File: src/rtl/fifo_uart_tx_pkg.sv
// Shared definitions for the FIFO-draining UART transmitter and its
// companion blocks (the UART receiver reuses the state codes and line levels).
package fifo_uart_tx_pkg;

  // 100 MHz / 115200 baud
  localparam int DEFAULT_BAUD_DIV   = 868;
  localparam int DEFAULT_DATA_WIDTH = 8;

  // Line levels
  localparam logic UART_IDLE  = 1'b1;
  localparam logic UART_START = 1'b0;

  // Frame sequencer states, fixed 3-bit encodings
  typedef enum logic [2:0] {
    S_IDLE  = 3'd0,
    S_READ  = 3'd1,
    S_LOAD  = 3'd2,
    S_START = 3'd3,
    S_DATA  = 3'd4,
    S_STOP  = 3'd5
  } tx_state_e;

endpackage

File: src/rtl/fifo_uart_tx_if.sv
// FIFO read port as seen by a draining consumer. The consumer (master) issues
// the read strobe; the FIFO (slave) supplies Empty and the registered read data.
interface fifo_uart_tx_if #(
  parameter int DATA_WIDTH = 8
);

  logic                  rd_en;
  logic                  empty;
  logic [DATA_WIDTH-1:0] rd_data;

  modport master (
    output rd_en,
    input  empty,
    input  rd_data
  );

  modport slave (
    input  rd_en,
    output empty,
    output rd_data
  );

endinterface

File: src/rtl/fifo_uart_tx_baud_tick_gen.sv
// Bit-period timer: counts 0..BAUD_DIV-1 and flags the last cycle of each
// bit period. A clear restarts the period so every state begins aligned.
module fifo_uart_tx_baud_tick_gen
  import fifo_uart_tx_pkg::*;
#(
  parameter int BAUD_DIV = DEFAULT_BAUD_DIV
) (
  input  logic clk_i,
  input  logic rst_i,
  input  logic clr_i,
  output logic tick_o
);

  localparam int            CW   = $clog2(BAUD_DIV);
  localparam logic [CW-1:0] LAST = CW'(BAUD_DIV - 1);

  logic [CW-1:0] cnt_q;
  logic [CW-1:0] cnt_d;

  assign tick_o = (cnt_q == LAST);

  // Next count: restart on clear or at the end of a bit period
  always_comb begin
    cnt_d = cnt_q;
    if (clr_i || tick_o) begin
      cnt_d = '0;
    end else begin
      cnt_d = cnt_q + 1'b1;
    end
  end

  // Counter register
  always_ff @(posedge clk_i) begin
    if (rst_i) begin
      cnt_q <= '0;
    end else begin
      cnt_q <= cnt_d;
    end
  end

endmodule

File: src/rtl/fifo_uart_tx.sv
// Drains bytes from a FIFO and sends each one as an 8N1 UART frame, LSB first.
// All outputs are registered; the read strobe is a single cycle and is only
// raised from IDLE when the FIFO reports data.
module fifo_uart_tx
  import fifo_uart_tx_pkg::*;
#(
  parameter int BAUD_DIV   = DEFAULT_BAUD_DIV,
  parameter int DATA_WIDTH = DEFAULT_DATA_WIDTH
) (
  input  logic                 clk_i,
  input  logic                 rst_i,
  input  logic                 enable_i,
  fifo_uart_tx_if.master       fifo_rd,
  output logic                 txd_o,
  output logic                 busy_o,
  output logic [15:0]          tx_count_o
);

  localparam int            BW       = (DATA_WIDTH > 2) ? $clog2(DATA_WIDTH) : 1;
  localparam logic [BW-1:0] LAST_BIT = BW'(DATA_WIDTH - 1);

  tx_state_e             state_q, state_d;
  logic                  txd_q, txd_d;
  logic                  rd_en_q, rd_en_d;
  logic                  busy_q, busy_d;
  logic [15:0]           count_q, count_d;
  logic [DATA_WIDTH-1:0] shift_q, shift_d;
  logic [BW-1:0]         bit_q, bit_d;

  logic baud_clr;
  logic baud_tick;

  // The bit timer only runs in the timed states and restarts on every state
  // entry, so START/DATA/STOP each begin with a full bit period.
  assign baud_clr = (state_d != state_q) ||
                    !(state_q inside {S_START, S_DATA, S_STOP});

  fifo_uart_tx_baud_tick_gen #(
    .BAUD_DIV (BAUD_DIV)
  ) u_baud (
    .clk_i  (clk_i),
    .rst_i  (rst_i),
    .clr_i  (baud_clr),
    .tick_o (baud_tick)
  );

  // Frame sequencer: next state and next values of all registered outputs
  always_comb begin
    state_d = state_q;
    txd_d   = txd_q;
    rd_en_d = rd_en_q;
    busy_d  = busy_q;
    count_d = count_q;
    shift_d = shift_q;
    bit_d   = bit_q;

    unique case (state_q)
      S_IDLE: begin
        txd_d = UART_IDLE;
        if (enable_i && !fifo_rd.empty) begin
          rd_en_d = 1'b1;
          busy_d  = 1'b1;
          state_d = S_READ;
        end
      end

      // FIFO presents the popped byte on the edge that leaves this state
      S_READ: begin
        rd_en_d = 1'b0;
        state_d = S_LOAD;
      end

      S_LOAD: begin
        shift_d = fifo_rd.rd_data;
        txd_d   = UART_START;
        state_d = S_START;
      end

      S_START: begin
        if (baud_tick) begin
          txd_d   = shift_q[0];
          bit_d   = '0;
          state_d = S_DATA;
        end
      end

      S_DATA: begin
        if (baud_tick) begin
          if (bit_q == LAST_BIT) begin
            txd_d   = UART_IDLE;
            state_d = S_STOP;
          end else begin
            shift_d = shift_q >> 1;
            txd_d   = shift_q[1];
            bit_d   = bit_q + 1'b1;
          end
        end
      end

      S_STOP: begin
        if (baud_tick) begin
          count_d = count_q + 16'd1;
          busy_d  = 1'b0;
          state_d = S_IDLE;
        end
      end

      default: begin
        state_d = S_IDLE;
        txd_d   = UART_IDLE;
        rd_en_d = 1'b0;
        busy_d  = 1'b0;
      end
    endcase
  end

  // State and output registers; reset abandons any frame in flight
  always_ff @(posedge clk_i) begin
    if (rst_i) begin
      state_q <= S_IDLE;
      txd_q   <= UART_IDLE;
      rd_en_q <= 1'b0;
      busy_q  <= 1'b0;
      count_q <= '0;
      shift_q <= '0;
      bit_q   <= '0;
    end else begin
      state_q <= state_d;
      txd_q   <= txd_d;
      rd_en_q <= rd_en_d;
      busy_q  <= busy_d;
      count_q <= count_d;
      shift_q <= shift_d;
      bit_q   <= bit_d;
    end
  end

  assign fifo_rd.rd_en = rd_en_q;
  assign txd_o         = txd_q;
  assign busy_o        = busy_q;
  assign tx_count_o    = count_q;

endmodule
File: src/flat_wrapper.sv
// flat-port wrapper written by rule: the top's interface ports become plain ports
module fifo_uart_tx_flat import fifo_uart_tx_pkg::*;
#(
  parameter int BAUD_DIV   = DEFAULT_BAUD_DIV,
  parameter int DATA_WIDTH = DEFAULT_DATA_WIDTH
)
  (clk_i, rst_i, enable_i, txd_o, busy_o, tx_count_o, fifo_rd_rd_en, fifo_rd_empty, fifo_rd_rd_data);
  fifo_uart_tx_if #(.DATA_WIDTH(DATA_WIDTH)) fifo_rd_i ();
  input  logic clk_i;
  input  logic rst_i;
  input  logic enable_i;
  output logic txd_o;
  output logic busy_o;
  output logic [15:0] tx_count_o;
  output wire logic [$bits(fifo_rd_i.rd_en)-1:0] fifo_rd_rd_en;
  input wire logic [$bits(fifo_rd_i.empty)-1:0] fifo_rd_empty;
  input wire logic [$bits(fifo_rd_i.rd_data)-1:0] fifo_rd_rd_data;
  assign fifo_rd_rd_en = fifo_rd_i.rd_en;
  assign fifo_rd_i.empty = fifo_rd_empty;
  assign fifo_rd_i.rd_data = fifo_rd_rd_data;
  fifo_uart_tx #(.BAUD_DIV(BAUD_DIV), .DATA_WIDTH(DATA_WIDTH)) u_core (.clk_i(clk_i), .rst_i(rst_i), .enable_i(enable_i), .fifo_rd(fifo_rd_i), .txd_o(txd_o), .busy_o(busy_o), .tx_count_o(tx_count_o));
endmodule
File: config.mk
export PLATFORM = asap7
export DESIGN_NAME = fifo_uart_tx_flat
export DESIGN_NICKNAME = d
export VERILOG_FILES = /design/src/rtl/fifo_uart_tx_pkg.sv /design/src/rtl/fifo_uart_tx_if.sv /design/src/rtl/fifo_uart_tx_baud_tick_gen.sv /design/src/rtl/fifo_uart_tx.sv /design/src/flat_wrapper.sv
export SDC_FILE = /design/constraint.sdc
export NUM_CORES = 1
export LEC_CHECK = 0
export ABC_AREA = 1
export CORE_UTILIZATION = 60
export CORNER = BC
export DETAILED_ROUTE_END_ITERATION = 8
export DONT_BUFFER_PORTS = 1
export PLACE_DENSITY = 0.89
export SLEW_MARGIN = 20
export SYNTH_ARGS = -nofsm -noshare
export SYNTH_HDL_FRONTEND = slang
export SYNTH_SLANG_ARGS = --single-unit
File: constraint.sdc
# times in ps, capacitances in fF
create_clock -name clk_i -period 220 [get_ports clk_i]
set_input_delay 22 -clock clk_i [delete_from_list [all_inputs] [get_ports clk_i]]
set_output_delay 22 -clock clk_i [all_outputs]
set_load 5 [all_outputs]
# Word level (Yosys, flattened, before mapping)
# Index checks and enable logic that the tools add are counted.
# word_totals
regBits,43
latch_bits,0
mem_bits_rw,0
romBits,0
inputBits,12
out_inout_bits,19
wordCells,67
n_memories,0
# classes
addsub,3
n_mul,0
n_div,0
n_lt_le_gt_ge,0
n_eq_ne,13
shifts,0
mux,21
bitwise_logic,3
reduce_logical,19
# op_table
op,n
2-to-1 mux 3 bit,8
one-hot mux 3 bit (6 select lines),1
adder 16 x 1 -> 16 bit (second input constant),1
2-to-1 mux 8 bit,2
one-hot mux 8 bit (2 select lines),1
adder 10 x 1 -> 10 bit (second input constant),1
equality test 10 bit (second input constant),1
equality test 3 bit (second input constant),3
AND reduction 3 bit,3
!= test 2 bit (second input constant),4
OR reduction 4 bit,2
equality test 3 x 2 -> 1 bit (second input constant),2
one-hot mux 3 bit (2 select lines),1
2-to-1 mux 1 bit,5
one-hot mux 1 bit (4 select lines),1
AND reduction 2 bit,2
AND reduction 4 bit,1
nonzero test 2 bit,2
OR reduction 2 bit,2
adder 3 x 1 -> 3 bit (second input constant),1
equality test 3 x 1 -> 1 bit (second input constant),1
zero test 3 bit,1
!= test 3 bit,1
inverter 1 bit,3
other kinds (7),9

# Logic depth before layout (Yosys ltp)
# Gate-level depths: netlist of run 1.
# depth
depth_word,8
depth_mapped,8
depth_no_buf,8

# Modules after synthesis
# Synthesis of run 1 repeated with hierarchy kept, for this count alone.
# unflattened
cells_unflattened,297
area_unflattened_um2,36.610
# modules_own_cells
mod,n_inst,cells_per_inst,area_per_inst_um2,seq_area_each_um2
fifo_uart_tx,1,231,27.687,9.623
fifo_uart_tx_baud_tick_gen,1,66,8.923,2.916

# Worst setup path before layout of run 1
# No wires, ideal clock.
# synth_timing
kind,reg2reg
from,register u_core.u_baud.cnt_q[0]
to,register u_core.u_baud.cnt_q[7]
setup_time_ps,15.0
arrival_ps,175.5
t_required_ps,205.0
setup_slack_ps,29.5
stages_incl_launch_ff,8
path_buffers,0
period_less_slack_ps,190.5
cell_sequence,DFFHQNx1 -> NOR2x2 -> NAND3x2 -> NOR2x2 -> NOR2x1 -> OAI21x1 -> NOR2x1 -> AND2x2
# synth_via
elab_chain_cells,7
word_cells_on_any_way,10
cone_classes,1 x add/sub; 2 x eq/ne; 4 x mux; 3 x reduce/logical
# synth_lines
element,line_no,source
from (decl),fifo_uart_tx_baud_tick_gen.sv:17,logic [CW-1:0] cnt_q;
from (signal assigned),fifo_uart_tx_baud_tick_gen.sv:37,cnt_q <= cnt_d;
equality test 10 bit,fifo_uart_tx_baud_tick_gen.sv:20,assign tick_o = (cnt_q == LAST);
2-to-1 mux 3 bit (on tied branches),"fifo_uart_tx.sv:101, fifo_uart_tx.sv:80, fifo_uart_tx.sv:88",
one-hot mux 3 bit (6 select lines),fifo_uart_tx.sv:57,unique case (state_q)
!= test 3 bit,fifo_uart_tx.sv:35,assign baud_clr = (state_d != state_q) ||
logical OR 1 bit,fifo_uart_tx.sv:35,
logical OR 1 bit,fifo_uart_tx_baud_tick_gen.sv:25,if (clr_i || tick_o) begin
OR reduction 2 bit (no source line),-,
# Parallel ways exist; a longest one is shown, timed or not.
# A chain may end at the register's enable or synchronous reset.

# Final worst setup path of run 1
# layout_timing
from,register u_core.state_q[0]
to,"register u_core.count_q[4], in the netlist u_core.tx_count_o[4]"
# layout_via
elab_chain_cells,2
# layout_lines
element,line_no,source
from (decl),fifo_uart_tx.sv:22,"tx_state_e state_q, state_d;"
from (signal assigned),fifo_uart_tx.sv:128,state_q <= state_d;
equality test 3 bit,fifo_uart_tx.sv:57,
AND reduction 2 bit (no source line),-,
to (signal assigned),fifo_uart_tx.sv:132,count_q <= count_d;
to (decl),fifo_uart_tx.sv:26,"logic [15:0] count_q, count_d;"
# Every way passes these cells.

==> results.md, run 1 <==
- The flow ran to the end, and the final reports show no timing, DRC or antenna violations.
- The count of endpoints failing hold in the final timing report is 0.
- The length of the first detailed-routing pass in iterations is 3.
- The synthesized netlist net count is approximately 300.
- The detailed-routed wire length on M4 is approximately 36 um.
- By area the synthesized netlist is led by DFFHQNx1_ASAP7_75t_R (35%), NOR2x1_ASAP7_75t_R (12%), AOI21x1_ASAP7_75t_R (8.2%).
- The routed length on M2 is 216 um.
- Among all stages on the critical path, the largest delay is contributed by DFFHQNx1_ASAP7_75t_R.
- After layout, the worst path uses slightly above 90% of the clock period.
- For this configuration, the core starts out at a cell density of 61.7%.
- The critical path data required time is 254 ps.
- For hold timing, the worst endpoint is u_core.fifo_rd.rd_en.
- The adder-cell share of the synthesized area is 0%.
- The die height is around 9.7 um.
- Entering global routing, the biggest net connects 25 pins.
- In this run the biggest area consumer among cell types represents between 30% and 40% of the synthesized area.
- After synthesis the cells add up to ~35 um^2.
- The area of the placeable core is about 58 um^2.
- The proportion of register bits with asynchronous set or reset after synthesis is 0%.
- Along the worst path, the maximum fanout reaches 9.
- The remaining antenna violation count is 0.
- At the end of routability-driven placement, the weighted congestion stood at about 0.55.
- The residual DRC count is 0.
- The transition time at the pin with the least slew margin is 108 ps.
- The sequential fraction of design power is a little under three fifths.
- Global routing consumed, over all layers together, 7.66% of the routing resources.
- The worst register-to-register path has a setup slack of between 15 and 20 ps.
- The power dissipated by switching net loads is between 0.00015 and 0.0002 W.
- In this design, the critical path's most frequently occurring cell is NOR2x1_ASAP7_75t_R.
- In this run the post-CTS setup repair buffer count came out at 0.
- The count of warnings emitted by yosys is 1.
- The max-slew violation count is 0.
- The power per cell area is about 15000 mW/mm^2.
- Synthesis produced ~290 cells.
- Of the total synthesized cell area, the portion taken by XOR and XNOR cells is about 1.8%.
- The sequential element share of the synthesized area is 35.3%.
- The final critical-path required period is 201 ps.
- Of the cells placed in the final design, the portion with a size suffix greater than 1 is about 22%.
- The peak supply drop is ~3400 uV.
- The final critical-path setup slack is around 19 ps.
- The clock network is responsible for between 30% and 40% of the overall power.
- Detailed placement ended at an HPWL of ~430 um.
- The cell count of the worst hold path is 4.
- The via count of the first global-routing pass is between 2000 and 2500.
- The clock-pin slew on the worst setup and hold paths is approximately 29 ps.
- After synthesis, the most frequently instantiated cells are NOR2x1_ASAP7_75t_R (47), DFFHQNx1_ASAP7_75t_R (43), INVx1_ASAP7_75t_R (38).
- The number of antenna diodes in the final layout is 0.
- The longest clock path from root to sink contains 2 buffers.
- The wire length of the first global-routing pass is around 960 um.
- The largest family of logic cells by synthesized area is simple AND/OR/NAND/NOR gates.
- For this run, the post-layout net count is between 300 and 400.
- The internal power of the cells totals 0.000421 W.
- In this run the critical register-to-register path is captured at u_core.tx_count_o[4].
- In this run the core area contains 28 standard-cell rows.
- The critical path goes through NOR2x1 > NAND2x1 > NOR3x1 > BUFx3 > AND2x2 > NOR2x1 > OA21x2.
- The worst setup path is of the reg2reg kind.
- In this run the worst hold path is classified as in2reg.
- The area of the die is roughly 94 um^2.
- The largest incremental delay on the critical path is roughly 57 ps.
- For this design the top-level I/O count stands at 31.
- Setup violations remaining at the end of the flow were counted as 0.
- The root cell of the clock tree is BUFx2_ASAP7_75t_R.
- Relative to the synthesized area, the layout overhead comes to 9.00%.
- Of the total synthesized cell area, the portion taken by AND, OR, NAND and NOR gates is 33.8%.
- Derived from the worst setup path, the maximum achievable clock frequency is 4.97 GHz.
- The relative contribution of combinational cells to total power is between 10% and 20%.
- The data arrival time of the critical path is between 200 and 250 ps.
- The top cell family by delay on the critical path is simple AND/OR/NAND/NOR gates.
- The total of buffers placed on input and output ports is 0.
- The total congestion overflow is 0.
- The worst register-to-register path has a depth of 7.
- Before CTS, the worst setup slack after placement is about 19 ps.
- TritonCTS built the clock tree.
- The count of different cell masters after synthesis is 29.
- Hold timing on the final database bottoms out at a slack of ~4.0 ps.
- The final cell utilization of the core is 67.2%.
- The clock latency reported for the late side of the worst-skew pair is around 42 ps.
- The final routed wirelength across all metal layers is between 500 and 600 um.
- On the final layout, the worst clock skew is 4.94 ps.
- The total number of H-tree levels is 2.
- From left edge to right edge, the die measures around 9.7 um.
- Total power for the finished layout comes to 0.000572 W.
- The routed layout has around 2300 vias.
- After detailed routing, the average wire length per cell comes to roughly 1.5 um.
- The detailed-routed wire length on M3 is between 200 and 300 um.
- The most used flip-flop cell after synthesis is DFFHQNx1_ASAP7_75t_R.
- Measured against its own limit, the worst slew margin works out to 66.3%.
- Summed over all cells, the static leakage comes to 22.1 nW.
- In the routed layout, each cell is associated on average with a via count of around 6.3.
- The compound-gate portion of the synthesized area is between 20% and 30%.
- The worst setup path is captured at a flop.
- In this run the mean area of a mapped cell was approximately 0.12 um^2.
- The number of clock buffers added by TritonCTS is 5.
- The most common cell in the synthesized netlist is NOR2x1_ASAP7_75t_R.
- The startpoint identified for the worst register-to-register timing path is u_core.state_q[0].
- Setup repair after global routing left no endpoint under its margin.
- The number of buffers and inverters on the critical path is 1.
- The total negative slack is 0 ps.
- The kind of start point of the critical path is a flop.
- After the first detailed-routing iteration, the DRC count stood at 29.
- Of all cell types, the one taking the most synthesized area is DFFHQNx1_ASAP7_75t_R.
- The origin of the worst min-delay path is fifo_rd_empty.
- Counting flops and latches in the post-synthesis netlist gives 43.
- The number of clock sinks is 43.
- The reported max-cap violation count is 0.
- The proportion of total power due to net switching is between 20% and 30%.
state kept, by name, summed over array words and instances, names as in the netlist:
name	count
u_core.shift_q	8
u_core.txd_o	1
u_core.busy_o	1
u_core.bit_q	3
u_core.tx_count_o	16
u_core.u_baud.cnt_q	10
u_core.state_q	3
u_core.fifo_rd.rd_en	1
area by class of cell:
type | count | area (um^2)
clock inverters | 1 | 0.0729
fillers | 293 | 18.9
well taps | 56 | 1.63
flip-flops and latches | 43 | 12.5
inverters | 43 | 1.98
multi-input cells | 194 | 20.4
clock buffers | 7 | 0.714
repair buffers | 17 | 1.33
power groups by stage:
stage          combinational (W)  sequential, W  clock [W]
2_1_floorplan          0.0000660       0.000333          0
4_1_cts                0.0000760       0.000321   0.000176
5_1_grt                0.0000798       0.000322   0.000184
3_3_place_gp           0.0000656       0.000333          0
6_report               0.0000760       0.000321   0.000175
3_5_place_dp           0.0000665       0.000333          0
layout by cell type (no fill, tap or decap), types with 2 or more instances in the layout:
cell type             Yosys  layout
NAND3x2_ASAP7_75t_R       2       2
AND4x1_ASAP7_75t_R        2       2
INVx2_ASAP7_75t_R         4       4
NAND2x1_ASAP7_75t_R      25      25
OA21x2_ASAP7_75t_R       13      13
BUFx2_ASAP7_75t_R         3      16
NAND3x1_ASAP7_75t_R       4       4
BUFx3_ASAP7_75t_R         1       6
NOR3x1_ASAP7_75t_R        5       5
OAI21x1_ASAP7_75t_R      11      11
NOR2x2_ASAP7_75t_R        4       4
AND2x2_ASAP7_75t_R       10      10
XOR2x2_ASAP7_75t_R        2       2
XNOR2x2_ASAP7_75t_R       2       2
INVx1_ASAP7_75t_R        38      38
AOI211x1_ASAP7_75t_R      3       3
OR2x2_ASAP7_75t_R         2       2
AND3x1_ASAP7_75t_R       17      17
NOR2x1_ASAP7_75t_R       47      47
AOI21x1_ASAP7_75t_R      25      25
DFFHQNx1_ASAP7_75t_R     43      43
AO21x1_ASAP7_75t_R       16      16
worst max path at each step:
| stage | cells after the start | from | to | slack, ps |
|---|---|---|---|---|
| 2_1_floorplan | 7 | u_core.u_baud.cnt_q[0] | u_core.u_baud.cnt_q[7] | 29 |
| 3_3_place_gp | 7 | u_core.state_q[0] | u_core.tx_count_o[4] | 22 |
| 3_5_place_dp | 7 | u_core.state_q[0] | u_core.tx_count_o[12] | 19 |
| 4_1_cts | 7 | u_core.state_q[0] | u_core.tx_count_o[12] | 17 |
| 5_1_grt | 7 | u_core.state_q[0] | u_core.tx_count_o[12] | 10 |
| 6_report | 7 | u_core.state_q[0] | u_core.tx_count_o[4] | 19 |
worst register-to-register path, stage delays in order, from the launching register on:
cell and delay (ps):
DFFHQNx1_ASAP7_75t_R 57, NOR2x1_ASAP7_75t_R 20, NAND2x1_ASAP7_75t_R 21, NOR3x1_ASAP7_75t_R 23, BUFx3_ASAP7_75t_R 26, AND2x2_ASAP7_75t_R 24, NOR2x1_ASAP7_75t_R 8, OA21x2_ASAP7_75t_R 17
per-layer routing:
layer / global-route usage [%] / vias to the layer above / share of wire (%)
M7: 0 / - / 0
M6: 0 / 0 / 0
M5: 2.99 / 0 / 4.6
M4: 2.24 / 29 / 6.6
M3: 15.5 / 97 / 49
M2: 16.6 / 1213 / 39
M1: - / 951 / -
through the flow:
step           cell area, um^2  cells
2_1_floorplan             35.5    286
3_3_place_gp              37.1    342
3_5_place_dp              37.1    342
4_1_cts                   38.7    361
5_1_grt                   38.7    361
6_report                  38.7    361
cells by family after synthesis:
logic type,after synthesis
simple gates,120
compound gates,70
buf+inv,49
flops,43
xor+xnor,4
what timing repair did:
action / 4_1_cts / 5_1_grt
hold buffers: 11 / 0
gates resized for setup: 0 / 0
endpoints found under the hold margin: 25 / 0
Note: power is estimated with default switching activity, not from simulation.
==> run 2, diff against run 1 <==
--- a/config.mk
+++ b/config.mk
@@ -11,6 +11,7 @@
 export DETAILED_ROUTE_END_ITERATION = 8
 export DONT_BUFFER_PORTS = 1
 export PLACE_DENSITY = 0.89
+export RECOVER_POWER = 100
 export SLEW_MARGIN = 20
 export SYNTH_ARGS = -nofsm -noshare
 export SYNTH_HDL_FRONTEND = slang
==> results.md, run 2 (synthesis results as in run 1) <==
- The overall routing resource usage is 7.66%.
- The total congestion overflow is 0.
- The area of the die is 93.9 um^2.
- The power consumption is 0.000572 W.
- 31 I/O pins were placed.
- The detailed-routed wire length on M4 is about 36 um.
- The die width is 9.69 um.
- The number of clock sinks is 43.
- The remaining antenna violation count is 0.
- The count of endpoints failing hold in the final timing report is 0.
- STA classifies the critical path endpoint as a flop.
- The flow ran to the end, and the final reports show no timing, DRC or antenna violations.
- The repair_antennas step left the layout with diodes totalling 0.
- Net switching is 26.4% of the power.
- Setup violations remaining at the end of the flow were counted as 0.
- Buffers added to address setup during post-CTS repair amount to 0.
- Per report_power, the clock group accounts for between 30% and 40% of the total.
- After floorplanning, the core was divided into 28 placement rows.
- After clock tree synthesis, the flow added hold-fix buffers numbering 11.
- Power spread over the standard cell area amounts to 14900 mW/mm^2.
- The number of placed instances, taps included is between 300 and 400.
- Summed over all layers, the routed wires come to approximately 550 um.
- The critical path is of the reg2reg type.
- The sequential fraction of design power is between 50% and 60%.
- The buffer depth of the longest clock path is 2.
- The average wire length per cell after detail routing is 1.52 um.
- Derived from the worst setup path, the maximum achievable clock frequency is 4.86 GHz.
- The clock tree synthesis step divided the H-tree into 2 levels.
- The TritonCTS clock tree is built.
- After the flow finishes, the layout carries non-filler instances totaling approximately 360.
- Across the run, the number of max-cap violations was 0.
- The root cell of the clock tree is BUFx2_ASAP7_75t_R.
- The relative contribution of combinational cells to total power is a little over an eighth.
- The largest incremental delay on the critical path is between 50 and 60 ps.
- The largest net degree at the start of global routing is 25.
- The first global-routing pass estimated approximately 960 um of wire.
- Cells fill 66.8% of the core in the end.
- After clock tree synthesis, the clock-pin slew on the worst setup and hold paths is a little under 30 ps.
- The residual DRC count is 0.
- The relative slew slack is around 66%.
- The region available for standard cell placement spans about 58 um^2.
- The via count of the first global-routing pass is roughly 2300.
- The length of the first detailed-routing pass in iterations is 3.
- The post-detailed-placement half-perimeter wirelength is about 430 um.
- The data arrival time of the critical path is between 200 and 250 ps.
- The synthesis-to-layout area growth is 8.42%.
- The origin of the worst min-delay path is fifo_rd_empty.
- The depth of the critical timing path with buffers and inverters included is 7.
- The die height is ~9.7 um.
- Setup total negative slack on the finished layout was measured at 0 ps.
- The min-delay analysis places its worst path in the category in2reg.
- Setup repair after global routing left no endpoint under its margin.
- The detailed-routed wire length on M3 is ~270 um.
- Dividing the detail-routed via count by the number of cells gives between 6 and 7.
- The sum of buffers and inverters on the critical path is 1.
- The final weighted congestion in routability-driven placement is around 0.55.
- The total via count in the routed design is 2293.
- The peak supply drop is 3410 uV.
- Leaving out fill and tap cells, the most frequent cell in the layout is NOR2x1_ASAP7_75t_R.
- The cell count of the worst hold path is 4.
- The worst setup path is launched from a flop.
- The final critical-path required period is ~210 ps.
- The critical path data required time is 255 ps.
- Traced cell by cell, the critical path runs through NOR2x2 > NAND3x1 > NOR2x2 > AOI21x1 > BUFx2 > AO21x1 > AND2x2.
- For this run, the post-layout net count is 316.
- Clock latency on the worst-skew pair, taken at its later pin, is about 42 ps.
- The routed length on M2 is roughly 220 um.
- The initial utilization of the core area, before any placement, comes to slightly above 60%.
- The cell repeated most along the worst path is NOR2x2_ASAP7_75t_R.
- The slowest stage of the critical path belongs to the cell DFFHQNx1_ASAP7_75t_R.
- Leaving out fill and tap cells, the most frequent cells in the layout are NOR2x1_ASAP7_75t_R (47), DFFHQNx1_ASAP7_75t_R (43), INVx1_ASAP7_75t_R (39).
- In this run the power spent charging and discharging nets is approximately 0.00015 W.
- The top cell family by delay on the critical path is simple AND/OR/NAND/NOR gates.
- The detailed router's first-iteration violation count is 29.
- In this run the critical register-to-register path is captured at u_core.shift_q[7].
- The max-slew violation count is 0.
- The number of gates resized after cts is 0.
- The proportion of layout cells with a drive suffix above 1 is between 20 and 25%.
- The post-route clock skew is 4.94 ps.
- The register with the most flip-flops in the layout has 16 of them.
- Cell internal power was estimated by the tool at 0.000421 W.
- The count of cells along the worst register-to-register path is 7.
- The total of buffers placed on input and output ports is 0.
- Of all nets on the critical path, the largest fanout is 16.
- The number of CTS-inserted buffers is 5.
- The end point of the most critical hold path is u_core.fifo_rd.rd_en.
- The worst register-to-register path has a setup slack of 14 ps.
- The final critical path takes up between 90% and 100% of the cycle.
- At the pin with the least slew margin, the transition time is roughly 110 ps.
- The total of fill cells in the finished design is approximately 300.
- In this run the critical register-to-register path is launched from u_core.u_baud.cnt_q[0].
- The cell leakage power is 21.8 nW.
- The tightest hold margin is 4.02 ps.
[run 2: cell types whose count changed in the layout (fill, tap and decap cells not counted)]
cell	previous run	this run
BUFx2_ASAP7_75t_R	16	20
BUFx3_ASAP7_75t_R	6	2
INVx1_ASAP7_75t_R	38	39
INVx2_ASAP7_75t_R	4	3
NAND3x1_ASAP7_75t_R	4	5
NAND3x2_ASAP7_75t_R	2	1
[run 2: area by class of cell]
type / count / area [um^2] / area share, %
Sequential cell: 43 / 12.5 / 32.6
Clock inverter: 1 / 0.0729 / 0.189
Clock buffer: 7 / 0.714 / 1.86
Inverter: 43 / 1.97 / 5.12
Multi-Input combinational cell: 194 / 20.3 / 52.7
Tap cell: 56 / 1.63 / 4.24
Timing Repair Buffer: 17 / 1.27 / 3.30
[run 2: power by group through the flow]
stage	combinational, W	clock [W]	sequential (W)
3_3_place_gp	0.0000656	0	0.000333
3_5_place_dp	0.0000665	0	0.000333
5_1_grt	0.0000794	0.000184	0.000322
2_1_floorplan	0.0000660	0	0.000333
4_1_cts	0.0000760	0.000176	0.000321
6_report	0.0000756	0.000175	0.000321
[run 2: worst register-to-register path, stage delays in order (launching register included)]
cell	delay (ps)
DFFHQNx1_ASAP7_75t_R	51
NOR2x2_ASAP7_75t_R	19
NAND3x1_ASAP7_75t_R	25
NOR2x2_ASAP7_75t_R	24
AOI21x1_ASAP7_75t_R	14
BUFx2_ASAP7_75t_R	34
AO21x1_ASAP7_75t_R	19
AND2x2_ASAP7_75t_R	14
[run 2: metal layers]
layer	share of wire [%]	GRT usage [%]	vias up
M7	0	0	-
M6	0	0	0
M5	4.5	2.99	0
M4	6.5	2.24	29
M3	49	15.5	96
M2	39	16.6	1216
M1	-	-	952
[run 2: how the worst max path moves through the flow]
stage,slack (ps),from,to
floorplan,29,u_core.u_baud.cnt_q[0],u_core.u_baud.cnt_q[7]
global placement,22,u_core.state_q[0],u_core.tx_count_o[4]
detailed placement,19,u_core.state_q[0],u_core.tx_count_o[12]
CTS,17,u_core.state_q[0],u_core.tx_count_o[12]
global route,6,u_core.u_baud.cnt_q[0],u_core.u_baud.cnt_q[4]
finish,14,u_core.u_baud.cnt_q[0],u_core.shift_q[7]
[run 2: metrics by stage]
step                      setup WS (ps)  cell area, um^2
after floorplan                    29.5             35.5
after global placement             22.4             37.1
after detailed placement           18.8             37.1
after CTS                          17.5             38.7
after global routing               5.87             38.5
final                              14.1             38.5
